**config.mk**
```make
export PLATFORM = ihp-sg13g2
export DESIGN_NAME = alu_seq
export DESIGN_NICKNAME = d
export VERILOG_FILES = /design/src/rtl/alu_seq_pkg.sv /design/src/rtl/alu_seq_divider.sv /design/src/rtl/alu_seq.sv
export SDC_FILE = /design/constraint.sdc
export NUM_CORES = 1
export LEC_CHECK = 0
export BUFFER_PORTS_ARGS = -buffer_cell sg13g2_buf_4
export CORE_AREA = 18 18 141 205
export DETAILED_ROUTE_END_ITERATION = 12
export DIE_AREA = 0 0 159 223
export HOLD_SLACK_MARGIN = 0.1
export SLEW_MARGIN = 10
export SYNTH_ARGS = -nofsm -noshare
export SYNTH_HDL_FRONTEND = slang
export SYNTH_SLANG_ARGS = --single-unit
```
**constraint.sdc**
```tcl
create_clock -name clk -period 2.75 [get_ports clk]
set_clock_uncertainty 0.2 [all_clocks]
set_input_delay 0.55 -clock clk [delete_from_list [all_inputs] [get_ports clk]]
set_output_delay 0.55 -clock clk [all_outputs]
set_load 0.01 [all_outputs]
```
**src/rtl/alu_seq_pkg.sv**
```systemverilog
// Shared op encodings and FSM state type for the sequential signed ALU.
package alu_seq_pkg;

  localparam logic [1:0] OP_ADD = 2'd0;
  localparam logic [1:0] OP_SUB = 2'd1;
  localparam logic [1:0] OP_MUL = 2'd2;
  localparam logic [1:0] OP_DIV = 2'd3;

  typedef enum logic [1:0] {
    IDLE = 2'd0,
    BUSY = 2'd1,
    DONE = 2'd2
  } state_t;

endpackage

```
**src/rtl/alu_seq_divider.sv**
```systemverilog
// Iterative restoring divider on unsigned magnitudes, one quotient bit per cycle.
// done is combinational on the final iteration; quotient/remainder are valid while done is high.
module alu_seq_divider #(
  parameter int unsigned WIDTH = 8
) (
  input  logic             clk,
  input  logic             rst_n,
  input  logic             start,
  input  logic [WIDTH-1:0] dividend,
  input  logic [WIDTH-1:0] divisor,
  output logic             done,
  output logic [WIDTH-1:0] quotient,
  output logic [WIDTH-1:0] remainder
);

  localparam int unsigned CW = $clog2(WIDTH + 1);

  logic [WIDTH-1:0] q, r, d;
  logic [WIDTH-1:0] q_next, r_next;
  logic [WIDTH:0]   r_shift, diff;
  logic [CW-1:0]    cnt;
  logic             busy;

  // Partial remainder stays below d, so WIDTH+1 bits hold the shifted value and its sign.
  always_comb begin
    r_shift = {r, q[WIDTH-1]};
    diff    = r_shift - {1'b0, d};
    if (!diff[WIDTH]) begin
      r_next = diff[WIDTH-1:0];
      q_next = {q[WIDTH-2:0], 1'b1};
    end else begin
      r_next = r_shift[WIDTH-1:0];
      q_next = {q[WIDTH-2:0], 1'b0};
    end
  end

  assign done      = busy && (cnt == CW'(1));
  assign quotient  = q_next;
  assign remainder = r_next;

  always_ff @(posedge clk or negedge rst_n) begin
    if (!rst_n) begin
      q    <= '0;
      r    <= '0;
      d    <= '0;
      cnt  <= '0;
      busy <= 1'b0;
    end else if (start) begin
      q    <= dividend;
      r    <= '0;
      d    <= divisor;
      cnt  <= CW'(WIDTH);
      busy <= 1'b1;
    end else if (busy) begin
      q   <= q_next;
      r   <= r_next;
      cnt <= cnt - CW'(1);
      if (cnt == CW'(1))
        busy <= 1'b0;
    end
  end

endmodule

```
**src/rtl/alu_seq.sv**
```systemverilog
// Multi-cycle signed ALU (add/sub/mul/div) with valid/ready request and response channels.
// Define ALU_SEQ_DIV_EN to build the divider; otherwise op=3 returns result 0 with err set.
module alu_seq
  import alu_seq_pkg::*;
#(
  parameter int unsigned WIDTH = 8
) (
  input  logic                      clk,
  input  logic                      rst_n,
  input  logic                      in_valid,
  output logic                      in_ready,
  input  logic signed [WIDTH-1:0]   A,
  input  logic signed [WIDTH-1:0]   B,
  input  logic [1:0]                op,
  output logic                      out_valid,
  input  logic                      out_ready,
  output logic signed [2*WIDTH-1:0] result,
  output logic                      err
);

  localparam int unsigned CW = $clog2(WIDTH + 1);

  state_t             state, state_next;
  logic [1:0]         op_reg;
  logic               a_neg, b_neg;
  logic [WIDTH-1:0]   a_mag, b_mag, mplier;
  logic [2*WIDTH-1:0] a_ext, b_ext;
  logic [2*WIDTH-1:0] acc, mcand, acc_next, mul_res;
  logic [CW-1:0]      cnt;
  logic               accept, last_iter;

  assign accept    = in_valid && (state == IDLE);
  assign last_iter = (cnt == CW'(1));
  assign a_ext     = {{WIDTH{A[WIDTH-1]}}, A};
  assign b_ext     = {{WIDTH{B[WIDTH-1]}}, B};
  // Magnitude of -2^(W-1) is 2^(W-1), which still fits unsigned in WIDTH bits.
  assign a_mag     = A[WIDTH-1] ? ('0 - A) : A;
  assign b_mag     = B[WIDTH-1] ? ('0 - B) : B;
  assign acc_next  = mplier[0] ? (acc + mcand) : acc;
  assign mul_res   = (a_neg ^ b_neg) ? ('0 - acc_next) : acc_next;

`ifdef ALU_SEQ_DIV_EN
  logic             div_start, div_done;
  logic [WIDTH-1:0] div_quo, div_rem, quo_s, rem_s;

  assign div_start = accept && (op == OP_DIV) && (B != '0);
  assign quo_s     = (a_neg ^ b_neg) ? ('0 - div_quo) : div_quo;
  assign rem_s     = a_neg ? ('0 - div_rem) : div_rem;

  alu_seq_divider #(.WIDTH(WIDTH)) u_divider (
    .clk       (clk),
    .rst_n     (rst_n),
    .start     (div_start),
    .dividend  (a_mag),
    .divisor   (b_mag),
    .done      (div_done),
    .quotient  (div_quo),
    .remainder (div_rem)
  );
`endif

  always_ff @(posedge clk or negedge rst_n) begin
    if (!rst_n) state <= IDLE;
    else        state <= state_next;
  end

  always_comb begin
    state_next = state;
    in_ready   = 1'b0;
    out_valid  = 1'b0;
    unique case (state)
      IDLE: begin
        in_ready = 1'b1;
        if (in_valid) begin
          unique case (op)
            OP_ADD, OP_SUB: state_next = DONE;
            OP_MUL:         state_next = BUSY;
`ifdef ALU_SEQ_DIV_EN
            OP_DIV:         state_next = (B == '0) ? DONE : BUSY;
`else
            OP_DIV:         state_next = DONE;
`endif
          endcase
        end
      end
      BUSY: begin
`ifdef ALU_SEQ_DIV_EN
        if ((op_reg == OP_DIV) ? div_done : last_iter)
          state_next = DONE;
`else
        if (last_iter)
          state_next = DONE;
`endif
      end
      DONE: begin
        out_valid = 1'b1;
        if (out_ready)
          state_next = IDLE;
      end
      default: state_next = IDLE;
    endcase
  end

  always_ff @(posedge clk or negedge rst_n) begin
    if (!rst_n) begin
      op_reg <= OP_ADD;
      a_neg  <= 1'b0;
      b_neg  <= 1'b0;
      acc    <= '0;
      mcand  <= '0;
      mplier <= '0;
      cnt    <= '0;
      result <= '0;
      err    <= 1'b0;
    end else begin
      unique case (state)
        IDLE: begin
          if (accept) begin
            op_reg <= op;
            a_neg  <= A[WIDTH-1];
            b_neg  <= B[WIDTH-1];
            err    <= 1'b0;
            unique case (op)
              OP_ADD: result <= a_ext + b_ext;
              OP_SUB: result <= a_ext - b_ext;
              OP_MUL: begin
                acc    <= '0;
                mcand  <= {{WIDTH{1'b0}}, a_mag};
                mplier <= b_mag;
                cnt    <= CW'(WIDTH);
              end
              OP_DIV: begin
`ifdef ALU_SEQ_DIV_EN
                if (B == '0) begin
                  result <= {A, {WIDTH{1'b1}}};
                  err    <= 1'b1;
                end else begin
                  cnt <= CW'(WIDTH);
                end
`else
                result <= '0;
                err    <= 1'b1;
`endif
              end
            endcase
          end
        end
        BUSY: begin
          cnt <= cnt - CW'(1);
          if (op_reg == OP_MUL) begin
            acc    <= acc_next;
            mcand  <= {mcand[2*WIDTH-2:0], 1'b0};
            mplier <= {1'b0, mplier[WIDTH-1:1]};
            if (last_iter)
              result <= mul_res;
          end
`ifdef ALU_SEQ_DIV_EN
          if (op_reg == OP_DIV && div_done)
            result <= {rem_s, quo_s};
`endif
        end
        default: ;
      endcase
    end
  end

endmodule

```
Word-level counts from Yosys, hierarchy flattened

Index checks and enable logic that the tools add are counted.

Add/sub/neg operators: 7
Multiplexer cells: 32
Reduce and logical (&&, ||, !) cells: 10
Bitwise operators: 1
Equality and inequality tests: 14

Operators with widths:

| cell                                                                | count |
|---|---|
| 16-bit two-way mux                                                  | 11 |
| 16-bit case mux with 2 select lines                                 | 3 |
| 16-bit case mux with 3 select lines                                 | 1 |
| 8-bit two-way mux                                                   | 5 |
| 16-bit adder                                                        | 1 |
| 8-bit case mux with 2 select lines                                  | 1 |
| 1-bit by 16-bit subtractor with 16-bit output, first input constant | 1 |
| 1-bit by 8-bit subtractor with 8-bit output, first input constant   | 2 |
| 2-bit != test, second input constant                                | 5 |
| 8-bit by 8-bit adder with 9-bit output                              | 1 |
| 8-bit by 8-bit subtractor with 9-bit output                         | 1 |
| 2-bit == test, second input constant                                | 4 |
| 4-bit two-way mux                                                   | 2 |
| 4-bit case mux with 2 select lines                                  | 1 |
| 2-bit two-way mux                                                   | 3 |
| 2-bit case mux with 3 select lines                                  | 1 |
| 3-bit AND reduction                                                 | 2 |
| 5-bit AND reduction                                                 | 1 |
| 2-bit by 1-bit == test with 1-bit output, second input constant     | 2 |
| 4-bit by 1-bit == test with 1-bit output, second input constant     | 1 |
| 2-bit zero test                                                     | 2 |
| 4-bit by 1-bit != test with 1-bit output, second input constant     | 1 |
| 2-bit case mux with 2 select lines                                  | 1 |
| 4-bit AND reduction                                                 | 1 |
| other kinds (8)                                                     | 10 |

Logic and storage cells: 74
Register bits after elaboration: 67
Bits of input ports: 22
Output and inout port bits: 19

Longest topological paths before layout

Gate-level depths: netlist of run 1.

Depth after elaboration: 7
Gate-level depth with buffers: 16
Depth with buffers taken out: 12

Worst setup path before layout of run 1

No wires, ideal clock.

Kind: input port to flip-flop
Start point: input port B[1]
End point: register result[13]
Path buffers: 2
Required time: 2.427 ns
Stages on the path: 14
Arrival time: 2.182 ns
Setup time: 0.123 ns
Slack: 0.245 ns
Cells stage by stage: buf_1 > nor3_1 > nor2b_1 > nand2b_1 > nor2b_1 > xnor2_1 > nand3_1 > a21oi_1 > nor4_1 > o21ai_1 > a221oi_1 > buf_4 > nor2b_1 > a21oi_1

Longest elaborated chain between the ends: 4
Elaborated cells on any way between the ends: 5
Those cells by class: add/sub: 2; mux: 3

RTL lines:

| element                                                                                               | RTL line                       | text |
|---|---|---|
| start, declared                                                                                       | alu_seq.sv:13                  | `input logic signed [WIDTH-1:0] B,` |
| 8-bit by 8-bit subtractor with 9-bit output or 8-bit by 8-bit adder with 9-bit output (tied branches) | alu_seq.sv:125, alu_seq.sv:124 |  |
| 16-bit case mux with 3 select lines *                                                                 | alu_seq.sv:123                 | `unique case (op)` |
| 16-bit two-way mux *                                                                                  | alu_seq.sv:118                 | `if (accept) begin` |
| 16-bit case mux with 2 select lines *                                                                 | alu_seq.sv:116                 | `unique case (state)` |
| end signal, assigned                                                                                  | alu_seq.sv:124                 | `OP_ADD: result <= a_ext + b_ext;` |
| end signal, assigned                                                                                  | alu_seq.sv:125                 | `OP_SUB: result <= a_ext - b_ext;` |
| end signal, assigned                                                                                  | alu_seq.sv:155                 | `result <= mul_res;` |
| end, declared                                                                                         | alu_seq.sv:17                  | `output logic signed [2*WIDTH-1:0] result,` |

Mark *: on every way between the ends. The rest lies on a longest branch, timed or not. The select of a mux whose other input is x is not followed.
A chain may end at the register's enable or synchronous reset.

Worst setup path in the final report of run 1

Start point: register acc[1]
End point: register result[14]

Longest elaborated chain between the ends: 7

RTL lines:

| element                                       | RTL line       | text |
|---|---|---|
| start, declared                               | alu_seq.sv:28  | `logic [2*WIDTH-1:0] acc, mcand, acc_next, mul_res;` |
| start signal, assigned                        | alu_seq.sv:151 | `acc <= acc_next;` |
| 16-bit adder                                  | alu_seq.sv:39  | `assign acc_next = mplier[0] ? (acc + mcand) : acc;` |
| 16-bit two-way mux *                          | alu_seq.sv:39  |  |
| 1-bit by 16-bit subtractor with 16-bit output | alu_seq.sv:40  | `assign mul_res = (a_neg ^ b_neg) ? ('0 - acc_next) : acc_next;` |
| 16-bit two-way mux *                          | alu_seq.sv:40  |  |
| 16-bit two-way mux *                          | alu_seq.sv:154 | `if (last_iter)` |
| 16-bit two-way mux *                          | alu_seq.sv:150 | `if (op_reg == OP_MUL) begin` |
| 16-bit case mux with 2 select lines *         | alu_seq.sv:116 |  |

Marked as above.

==> results of run 1 <==
==> cell usage after synthesis, types with 2 or more instances <==
cell	instances
inv_1	35
nor4_2	5
a221oi_1	10
a21o_1	14
buf_1	49
o21ai_1	81
and2_1	16
buf_16	2
nand2b_1	10
nand4_1	11
nor3_2	3
nand2_1	87
nor2_1	94
a21oi_2	5
mux2_1	14
or3_1	3
buf_2	4
nor2_2	2
xnor2_1	48
nand3b_1	9
nor3_1	21
buf_8	2
nand3_1	28
a21oi_1	74
and4_1	3
xor2_1	14
nor4_1	5
and3_1	6
and3_2	4
buf_4	12
or4_1	3
or2_1	9
a22oi_1	23
dfrbpq_1	67
nor2b_1	22
==> worst register-to-register path: cells and delay by family (launching register included) <==
kind | cells | stage delay, ps
muxes | 1 | 200
xor gates and xnor gates | 1 | 110
and+or+nand+nor | 5 | 840
DFF | 1 | 260
AOI/OAI and AO/OA | 5 | 730
buffers and inverters | 1 | 110
==> power by group through the flow <==
stage	registers (uW)	clock network, uW	logic (uW)
after global routing	2050	1320	2430
final	2010	1260	2180
after floorplan	1930	0	1640
after CTS	2010	1280	2180
after global placement	2010	0	2070
after detailed placement	2020	0	2120
==> through the flow <==
| stage | setup TNS [ps] | setup WS, ps | area, um2 | utilization |
|---|---|---|---|---|
| after floorplan | 0 | 245 | 10400 | - |
| after global placement | -1.94 | -1.94 | 10900 | 0.480 |
| after detailed placement | -351 | -67.1 | 10900 | 0.480 |
| after CTS | 0 | 104 | 11800 | 0.520 |
| after global routing | -11.6 | -11.6 | 11800 | 0.520 |
| final | 0 | 158 | 11800 | 0.520 |
==> path summary, 6_finish.rpt <==
| check | depth (start not counted) | slack [ps] | to |
|---|---|---|---|
| max | 13 | 160 | result[14]$_DFFE_PN0P_ |
| max reg2reg | 13 | 160 | result[14]$_DFFE_PN0P_ |
| min reg2reg | 2 | 100 | mplier[5]$_DFFE_PN0P_ |
| min in group asynchronous | 1 | 260 | mplier[7]$_DFFE_PN0P_ |
| min | 2 | 100 | mplier[5]$_DFFE_PN0P_ |
| max in group asynchronous | 4 | 1420 | acc[14]$_DFFE_PN0P_ |
==> layer usage <==
layer   GRT usage  up-vias
Metal4    0.00877        0
Metal5          0        -
Metal2      0.239     2671
Metal1          -     2937
Metal3      0.114      207
==> layout make-up <==
class,count,share of cell area
multi-input combinational,628,0.531
timing repair buffer,122,0.104
inverter,36,0.0168
clock inverter,13,0.00600
sequential,67,0.278
clock buffer,17,0.0635
==> logic make-up after synthesis <==
logic type,Yosys count,synth area share
buf+inv,105,0.0863
mux,15,0.0262
compound gates,208,0.198
xor+xnor,62,0.0862
flops,67,0.314
simple gates,343,0.289
==> what timing repair did <==
action,4_1_cts,5_1_grt
hold buffers,5,0
endpoints found under the setup margin,0,4
hold endpoints to repair,5,0
resized for setup,0,1
setup buffers,0,1
==> run summary, run 1 <==
outcome: finished, violations left
violated checks: fanout limit
syn_nets: 822
worst hold start: mplier[5]$_DFFE_PN0P_
layout cell share with drive strength beyond 1: 0.0974
WL/cell: 24.6 um
Initial Utilization: 0.461
Final nets: 894
Crit-path slowest cell: dfrbpq_1
Crit. Startpoint: acc[1]$_DFFE_PN0P_
CTS clk-pin slew, worst paths: 30 ps
share of total power in the clock network: 0.232
initial antenna violation count: 0
Hold WC Path Type: reg2reg
synthesized flop and latch total: 67
Peak VDD IR: 4.51 mV
largest stage delay on the critical path: 260 ps
Clk Latency, worst-skew pair: 290 ps
DRT Pass-1 Iters: 5
max-fanout violation count: 1
DR top layer: Metal4
overall routing resource usage: 0.0857
clock sinks: 67
tap cell count: 0
critical path's top delay family: simple AND/OR/NAND/NOR gates
Antenna Nets Post-Route: 0
non-filler cells, final: 883
fmax: 386 MHz
die height: 223 um
Multi-input gate area: 6270 um2
H-tree levels: 4
Longest Clk Path Bufs: 2
min Tclk post-route: 2590 ps
Internal: 3590 uW
Filler cells: 1315
Ys Warns: 1
critical path endpoint category: flop
combinational share of power: 0.400
area delta synth->final: 12.9%
Max Cap Violations: 0
CTS buffer count: 17
Synth top area share: 0.314
Routability Congestion: 0.521
Initial DRC Count: 335
Metal4 WL post-DR: 1270 um
Metal2 wire length: 12000 um
Mapped Area: 10400 um2
Remaining DRCs: 0
count of cell types in the netlist: 40
Avg Cell Area, Syn: 13.1 um2
Top FF cell, synth: dfrbpq_1
Post-Place Cells: 847
grt ovf: 0
largest fanout on the critical path: 8
Final HPWL DP: 17100 um
critical path class: reg2reg
Pwr Total: 5450 uW
leakage power: 0.750 uW
first-pass GRT wire length: 35400 um
CP bufs+invs: 1
startpoint types: flop
Vias: 5815
Critical Path AT: 2550 ps
WL final: 21700 um
Yosys top cell by area: dfrbpq_1
Die ar.: 35500 um2
top-level I/O count: 41
most common cell after layout, fill and taps aside: nor2_1
final setup fails: 0
Mapped Cells: 800
site row count: 49
CTS tree: built
Req. time, crit path: 2700 ps
post-synthesis sequential area ratio: 0.314
core area: 22700 um2
final hold slack: 98.4 ps
Antenna Cells: 0
Metal3 WL: 8390 um
critical path cell sequence: and3_2 > a221oi_1 > buf_2 > or2_2 > a21o_1 > a21oi_2 > mux2_1 > a221oi_1 > nand4_1 > nor4_2 > nor2_1 > xor2_1 > o21ai_1
Hold Violations, Final: 0
Reg power frac: 0.369
largest net degree at the start of global routing: 17
switching power: 1860 uW
routed vias/inst: 6.59
Sw Ratio: 0.342
vias in the first global route: 5568
Root Driver: buf_8
Pwr Density: 462 nW/um2
R2R Path Start: acc[1]$_DFFE_PN0P_
Worst slew margin: 0.795
Largest regs: acc: 16 flops, mcand: 16 flops, result: 16 flops
most frequent cells in the layout: nor2_1 (94), nand2_1 (87), o21ai_1 (81), a21oi_1 (73), buf_1 (73)
Slew Limit Fails: 0
die width: 159 um
I/O Buffers: 40
area taken by flip-flops and latches: 3280 um2
Slew @ Worst Pin: 513 ps
CP most frequent cell: a221oi_1
period utilization: 0.943
synth top area cells: dfrbpq_1 (31%), o21ai_1 (7.0%), xnor2_1 (6.7%)
Note: power is estimated with default switching activity, not from simulation.
==> run 2, diff against run 1 <==
--- a/config.mk
+++ b/config.mk
@@ -6,9 +6,9 @@
 export NUM_CORES = 1
 export LEC_CHECK = 0
 export BUFFER_PORTS_ARGS = -buffer_cell sg13g2_buf_4
-export CORE_AREA = 18 18 141 205
+export CORE_AREA = 20 20 143 207
 export DETAILED_ROUTE_END_ITERATION = 12
-export DIE_AREA = 0 0 159 223
+export DIE_AREA = 0 0 163 227
 export HOLD_SLACK_MARGIN = 0.1
 export SLEW_MARGIN = 10
 export SYNTH_ARGS = -nofsm -noshare
==> constraint.sdc (replaced) <==
create_clock -name clk -period 3 [get_ports clk]
set_clock_uncertainty 0.2 [all_clocks]
set_input_delay 0.6 -clock clk [delete_from_list [all_inputs] [get_ports clk]]
set_output_delay 0.6 -clock clk [all_outputs]
set_load 0.01 [all_outputs]
==> run summary, run 2 (synthesized netlist as in run 1, its figures left out) <==
fmax: 362 MHz (-6.2%)
outcome: finished, violations left
FF-to-FF End: result[15]$_DFFE_PN0P_
Metal3 WL: 8550 um (+1.9%)
leakage power: 0.720 uW (-4.0%)
Antenna Nets Post-Route: 0 (unchanged)
cell count of the worst hold path: 2 (unchanged)
vias in the first global route: 5496 (-1.3%)
critical path class: reg2reg
Slew Limit Fails: 0 (unchanged)
worst hold start: err$_DFFE_PN0P_
core area: 22200 um2 (-2.0%)
Initial DRC Count: 333 (-0.60%)
Clk Latency, worst-skew pair: 300 ps (about the same)
Internal: 3270 uW (-8.9%)
grt ovf: 0 (unchanged)
Setup TNS Final: 0 ps (unchanged)
Pwr Density: 425 nW/um2 (-8.1%)
fin util: 0.529 (+0.00823)
R2R Path Start: acc[1]$_DFFE_PN0P_
CTS clk-pin slew, worst paths: 30 ps (about the same)
Metal4 WL post-DR: 1250 um (-2.1%)
Min-Delay Endpoint: err$_DFFE_PN0P_
largest net degree at the start of global routing: 17 (unchanged)
Routability Congestion: 0.535 (+2.8%)
Req. time, crit path: 2970 ps (+270 ps)
period utilization: 0.922 (-0.0210)
Final HPWL DP: 17400 um (+1.6%)
RSZ-0062 raised after global routing: no
Hold WC Path Type: reg2reg
WL/cell: 25.3 um (+2.9%)
Vias: 5814 (-0.017%)
violated checks: fanout limit
site row count: 48 (-2.0%)
clock sinks: 67 (unchanged)
Root Driver: buf_8
CTS tree: built
critical path endpoint category: flop
Max Cap Violations: 0 (unchanged)
min Tclk post-route: 2770 ps (+173 ps)
first-pass GRT wire length: 35700 um (+0.81%)
tap cell count: 0 (unchanged)
most common cell after layout, fill and taps aside: nor2_1
Pwr Total: 4990 uW (-8.6%)
combinational share of power: 0.396 (-0.004)
Sw Ratio: 0.345 (+0.00277)
final setup fails: 0 (unchanged)
switching power: 1720 uW (-7.8%)
die width: 163 um (+2.5%)
Filler cells: 1297 (-1.4%)
overall routing resource usage: 0.0837 (-0.00198)
area delta synth->final: 12.4%
share of total power in the clock network: 0.235 (+0.003)
Largest regs: acc: 16 flops, mcand: 16 flops, result: 16 flops
Reg power frac: 0.370 (about the same)
Peak VDD IR: 4.75 mV (+5.4%)
DRT Pass-1 Iters: 5 (unchanged)
# resized after CTS: 0 (unchanged)
I/O Buffers: 40 (unchanged)
Antenna Cells: 0 (unchanged)
Longest Clk Path Bufs: 2 (unchanged)
R2R setup slack: 230 ps (+80 ps)
H-tree levels: 4 (unchanged)
top-level I/O count: 41 (unchanged)
routed vias/inst: 6.64 (+0.78%)
Initial Utilization: 0.470 (+0.00960)
Die ar.: 37000 um2 (+4.4%)
Final nets: 887 (-0.78%)
layout cell share with drive strength beyond 1: 0.0959 (-0.00150)
startpoint types: flop
initial antenna violation count: 0 (unchanged)
WL final: 22200 um (+2.1%)
CTS buffer count: 17 (unchanged)
Worst slew margin: 0.715 (-0.0806)
Critical Path AT: 2730 ps (+180 ps)
most frequent cells in the layout: nor2_1 (94), nand2_1 (87), o21ai_1 (81), a21oi_1 (74)
Remaining DRCs: 0 (unchanged)
Hold Violations, Final: 0 (unchanged)
max-fanout violation count: 1 (unchanged)
die height: 227 um (+1.8%)
largest fanout on the critical path: 8 (unchanged)
Metal2 wire length: 12400 um (+2.6%)
Slew @ Worst Pin: 715 ps (+202 ps)
R2R cell count: 12 (-1)
run 2: cell count changes in the layout (fill, tap and decap cells not counted), sizes merged:
| cell | change |
|---|---|
| buf | -7 |
run 2: worst max-delay path by stage:
stage	from	slack, ps	cells after the start	endpoint
after global routing	acc[1]$_DFFE_PN0P_	60	12	result[15]$_DFFE_PN0P_
after global placement	op[0]	160	15	result[13]$_DFFE_PN0P_
after detailed placement	op[0]	70	15	result[13]$_DFFE_PN0P_
after CTS	acc[1]$_DFFE_PN0P_	130	13	result[15]$_DFFE_PN0P_
after floorplan	B[1]	450	14	result[13]$_DFFE_PN0P_
final	acc[1]$_DFFE_PN0P_	230	12	result[15]$_DFFE_PN0P_
run 2: repair_timing:
| item | CTS | global route |
|---|---|---|
| hold buffers | 5 | 0 |
| endpoints found under the hold margin | 5 | 0 |
| setup buffers | 0 | 1 |
| endpoints found under the setup margin | 0 | 5 |
run 2: layout make-up:
class / instances / area, um2 / area share
clock buffers: 17 / 749 / 0.0638
clock inverters: 13 / 70.8 / 0.00603
inverters: 36 / 198 / 0.0168
multi-input cells: 628 / 6260 / 0.533
flip-flops and latches: 67 / 3280 / 0.280
repair buffers: 115 / 1180 / 0.100
run 2: power groups by stage:
stage / clock network, uW / registers, uW / logic (uW)
finish: 1170 / 1840 / 1970
global route: 1230 / 1880 / 2190
detailed placement: 0 / 1850 / 1920
global placement: 0 / 1850 / 1870
CTS: 1180 / 1840 / 1970
floorplan: 0 / 1770 / 1500
run 2: through the flow:
step | instance area [um2] | worst slack (ps) | std cells | hold slack [ps]
floorplan | 10400 | 445 | 800 | 63.3
global placement | 10800 | 161 | 840 | 74.8
detailed placement | 10800 | 67.0 | 840 | 79.0
CTS | 11700 | 130 | 875 | 106
global route | 11700 | 61.1 | 876 | 118
finish | 11700 | 235 | 876 | 101
run 2: critical path, cell delays in order (launching register included):
cell,delay [ps]
dfrbpq_1,240
a21o_2,190
a221oi_1,250
or2_2,180
a21oi_2,90
or4_1,310
mux2_1,170
nor4_2,230
nand4_1,270
nor4_2,190
a21oi_2,100
xnor2_1,110
o21ai_1,80
run 2: metal layers:
layer	GRT usage	up-vias	part of all wire
Metal2	0.233	2660	0.56
Metal4	0.00281	0	0.056
Metal3	0.113	235	0.39
Metal1	-	2919	-
Metal5	0	-	0
==> run 3, diff against run 2 <==
--- a/config.mk
+++ b/config.mk
@@ -5,12 +5,14 @@
 export SDC_FILE = /design/constraint.sdc
 export NUM_CORES = 1
 export LEC_CHECK = 0
+export ABC_AREA = 1
 export BUFFER_PORTS_ARGS = -buffer_cell sg13g2_buf_4
-export CORE_AREA = 20 20 143 207
+export CORE_AREA = 20 20 131 189
 export DETAILED_ROUTE_END_ITERATION = 12
-export DIE_AREA = 0 0 163 227
+export DIE_AREA = 0 0 151 209
 export HOLD_SLACK_MARGIN = 0.1
-export SLEW_MARGIN = 10
+export PLACE_DENSITY = 0.65
+export SLEW_MARGIN = 20
 export SYNTH_ARGS = -nofsm -noshare
 export SYNTH_HDL_FRONTEND = slang
 export SYNTH_SLANG_ARGS = --single-unit
==> run summary, run 3 <==
Worst slew margin: 0.847 (+0.132)
Hold WC Path Type: reg2reg
CTS clk-pin slew, worst paths: 30 ps (about the same)
Post-CTS Hold Buffers: 0 (-5)
CP bufs+invs: 0 (unchanged)
core area: 18400 um2 (-17%)
layout cell share with drive strength beyond 1: 0.136 (+0.0399)
largest fanout on the critical path: 4 (-4)
Slew @ Worst Pin: 384 ps (-331 ps)
Setup TNS Final: 0 ps (unchanged)
post-synthesis compound-gate area fraction: 0.170 (-0.0282)
site row count: 44 (-8.3%)
multiplexer share of the synthesized area: 0 (-0.0262)
outcome: finished, violations left
R2R setup slack: 520 ps (+290 ps)
Worst path depth: 26 (+14)
Routability Congestion: 0.517 (-3.5%)
die width: 151 um (-7.4%)
max-fanout violation count: 1 (unchanged)
leakage power: 0.581 uW (-19%)
startpoint types: flop
DRT Pass-1 Iters: 4 (-1)
Crit-path slowest cell: dfrbpq_1
Remaining DRCs: 0 (unchanged)
most common cell in the netlist: nand2_1
Largest regs: acc: 16 flops, mcand: 16 flops, result: 16 flops
H-tree levels: 4 (unchanged)
count of cell types in the netlist: 32 (-20%)
min Tclk post-route: 2480 ps (-287 ps)
final worst slack: 522 ps (+287 ps)
Final HPWL DP: 13900 um (-20%)
routed vias/inst: 5.83 (-12%)
Die ar.: 31600 um2 (-15%)
Mapped Area: 8510 um2 (-18%)
final setup fails: 0 (unchanged)
Synth top area share: 0.386 (+0.0713)
top-level I/O count: 41 (unchanged)
Pwr Density: 521 nW/um2 (+23%)
WL final: 17100 um (-23%)
Root Driver: buf_8
Initial DRC Count: 248 (-26%)
overall routing resource usage: 0.0771 (-0.00661)
postcts setup bufs: 0 (unchanged)
cell count of the worst hold path: 2 (unchanged)
Req. time, crit path: 2970 ps (about the same)
synth top area cells: dfrbpq_1 (39%), nand2_1 (12%), o21ai_1 (7.7%)
R2R cell count: 26 (+14)
Antenna Nets Post-Route: 0 (unchanged)
Antenna Cells: 0 (unchanged)
Slew Limit Fails: 0 (unchanged)
Yosys top cell by area: dfrbpq_1
Filler cells: 1075 (-17%)
Post-synth top cells: nand2_1 (140), inv_1 (99), o21ai_1 (72)
clock sinks: 67 (unchanged)
Initial Utilization: 0.464 (-0.00661)
critical path endpoint category: flop
most common cell after layout, fill and taps aside: nand2_1
CTS tree: built
Longest Clk Path Bufs: 2 (unchanged)
# resized after CTS: 0 (unchanged)
I/O Buffers: 40 (unchanged)
Avg Cell Area, Syn: 12.4 um2 (-4.8%)
most frequent cells in the layout: nand2_1 (140), inv_1 (112), o21ai_1 (72), dfrbpq_1 (67), nor2_1 (56)
Final nets: 784 (-12%)
syn_nets: 707 (-14%)
post-synthesis simple-gate area fraction: 0.301 (+0.0119)
Hold Violations, Final: 0 (unchanged)
first-pass GRT wire length: 27800 um (-22%)
largest stage delay on the critical path: 190 ps (-120 ps)
fmax: 404 MHz (+12%)
initial antenna violation count: 0 (unchanged)
tap cell count: 0 (unchanged)
area delta synth->final: 17.3%
Clk Latency, worst-skew pair: 290 ps (about the same)
Max Cap Violations: 0 (unchanged)
CP most frequent cell: nand2_2
period utilization: 0.826 (-0.0956)
die height: 209 um (-7.9%)
grt ovf: 0 (unchanged)
post-place setup slack: 244 ps (+177 ps)
CTS buffer count: 17 (unchanged)
largest family of logic cells by synthesized area: simple AND/OR/NAND/NOR gates
critical path's top delay family: simple AND/OR/NAND/NOR gates
synthesized flop and latch total: 67 (unchanged)
Peak VDD IR: 7.82 mV (+65%)
XOR/XNOR share of the synthesized area: 0.0460 (-0.0401)
Vias: 4504 (-23%)
Top FF cell, synth: dfrbpq_1
WL/cell: 22.1 um (-12%)
RSZ-0062 raised after global routing: no
vias in the first global route: 4447 (-19%)
largest net degree at the start of global routing: 17 (unchanged)
Critical Path AT: 2450 ps (-280 ps)
Mapped Cells: 685 (-14%)
post-synthesis sequential area ratio: 0.386 (+0.0713)
violated checks: fanout limit
critical path class: reg2reg
Ys Warns: 1 (unchanged)
run 3: cells by family after synthesis:
family | Yosys count
buffers and inverters | 130
and+or+nand+nor | 311
xor gates and xnor gates | 27
AOI/OAI and AO/OA | 150
DFF | 67
run 3: path summary, 6_finish.rpt:
kind                                               end                   from
min in group asynchronous           cnt[2]$_DFFE_PN0P_                  rst_n
worst max register to register  result[15]$_DFFE_PN0P_   mcand[0]$_DFFE_PN0P_
worst max-delay path            result[15]$_DFFE_PN0P_   mcand[0]$_DFFE_PN0P_
worst min-delay path             mplier[5]$_DFFE_PN0P_  mplier[5]$_DFFE_PN0P_
max in group asynchronous         mcand[3]$_DFFE_PN0P_                  rst_n
worst min register to register   mplier[5]$_DFFE_PN0P_  mplier[5]$_DFFE_PN0P_
run 3: area by class of cell:
class | instances | area (um2) | area share
Multi-Input combinational cell | 488 | 4400 | 0.441
Clock buffer | 17 | 749 | 0.0750
Timing Repair Buffer | 83 | 894 | 0.0896
Clock inverter | 13 | 70.8 | 0.00709
Inverter | 105 | 590 | 0.0590
Sequential cell | 67 | 3280 | 0.329
run 3: worst reg2reg max path: stages (launching register included):
cell      delay [ps]
dfrbpq_1         190
nand2_2           80
o21ai_1          170
nand2_1          100
nand2_2           60
nand2_2           50
nand2_2           50
nand2_2           60
nand2_2           40
nand3_1          120
nand2_2           70
nand3_1           70
nand2_1           60
nand3_1          120
nand2_2           70
nand2_1           60
nand2_1           40
nand3_1          110
nand2_1           80
nor2_1            50
nor2_2           110
nand2_2           80
nor2_2            50
nor2b_1           50
nand2_2           30
nand3_1          100
a21oi_2           80
run 3: metal layers:
| metal | routed length [um] | track usage |
|---|---|---|
| Metal5 | 0 | 0 |
| Metal4 | 850 | 0 |
| Metal3 | 6800 | 0.112 |
| Metal2 | 9470 | 0.205 |
run 3: through the flow:
stage	util	total power [uW]	instances	cell area (um2)	hold slack, ps
final	0.544	5200	773	9990	98.5
after global routing	0.544	5560	773	9990	120
after CTS	0.544	5230	773	9990	102
after detailed placement	0.499	4070	743	9170	92.0
after global placement	0.499	3990	743	9170	82.7
after floorplan	-	3420	685	8510	69.8
run 3: where the power goes:
part           internal [uW]  switching, uW  total (uW)
clock network            810            335        1140
registers               1750            165        1910
logic                    786           1360        2150
total                   3340           1860        5200
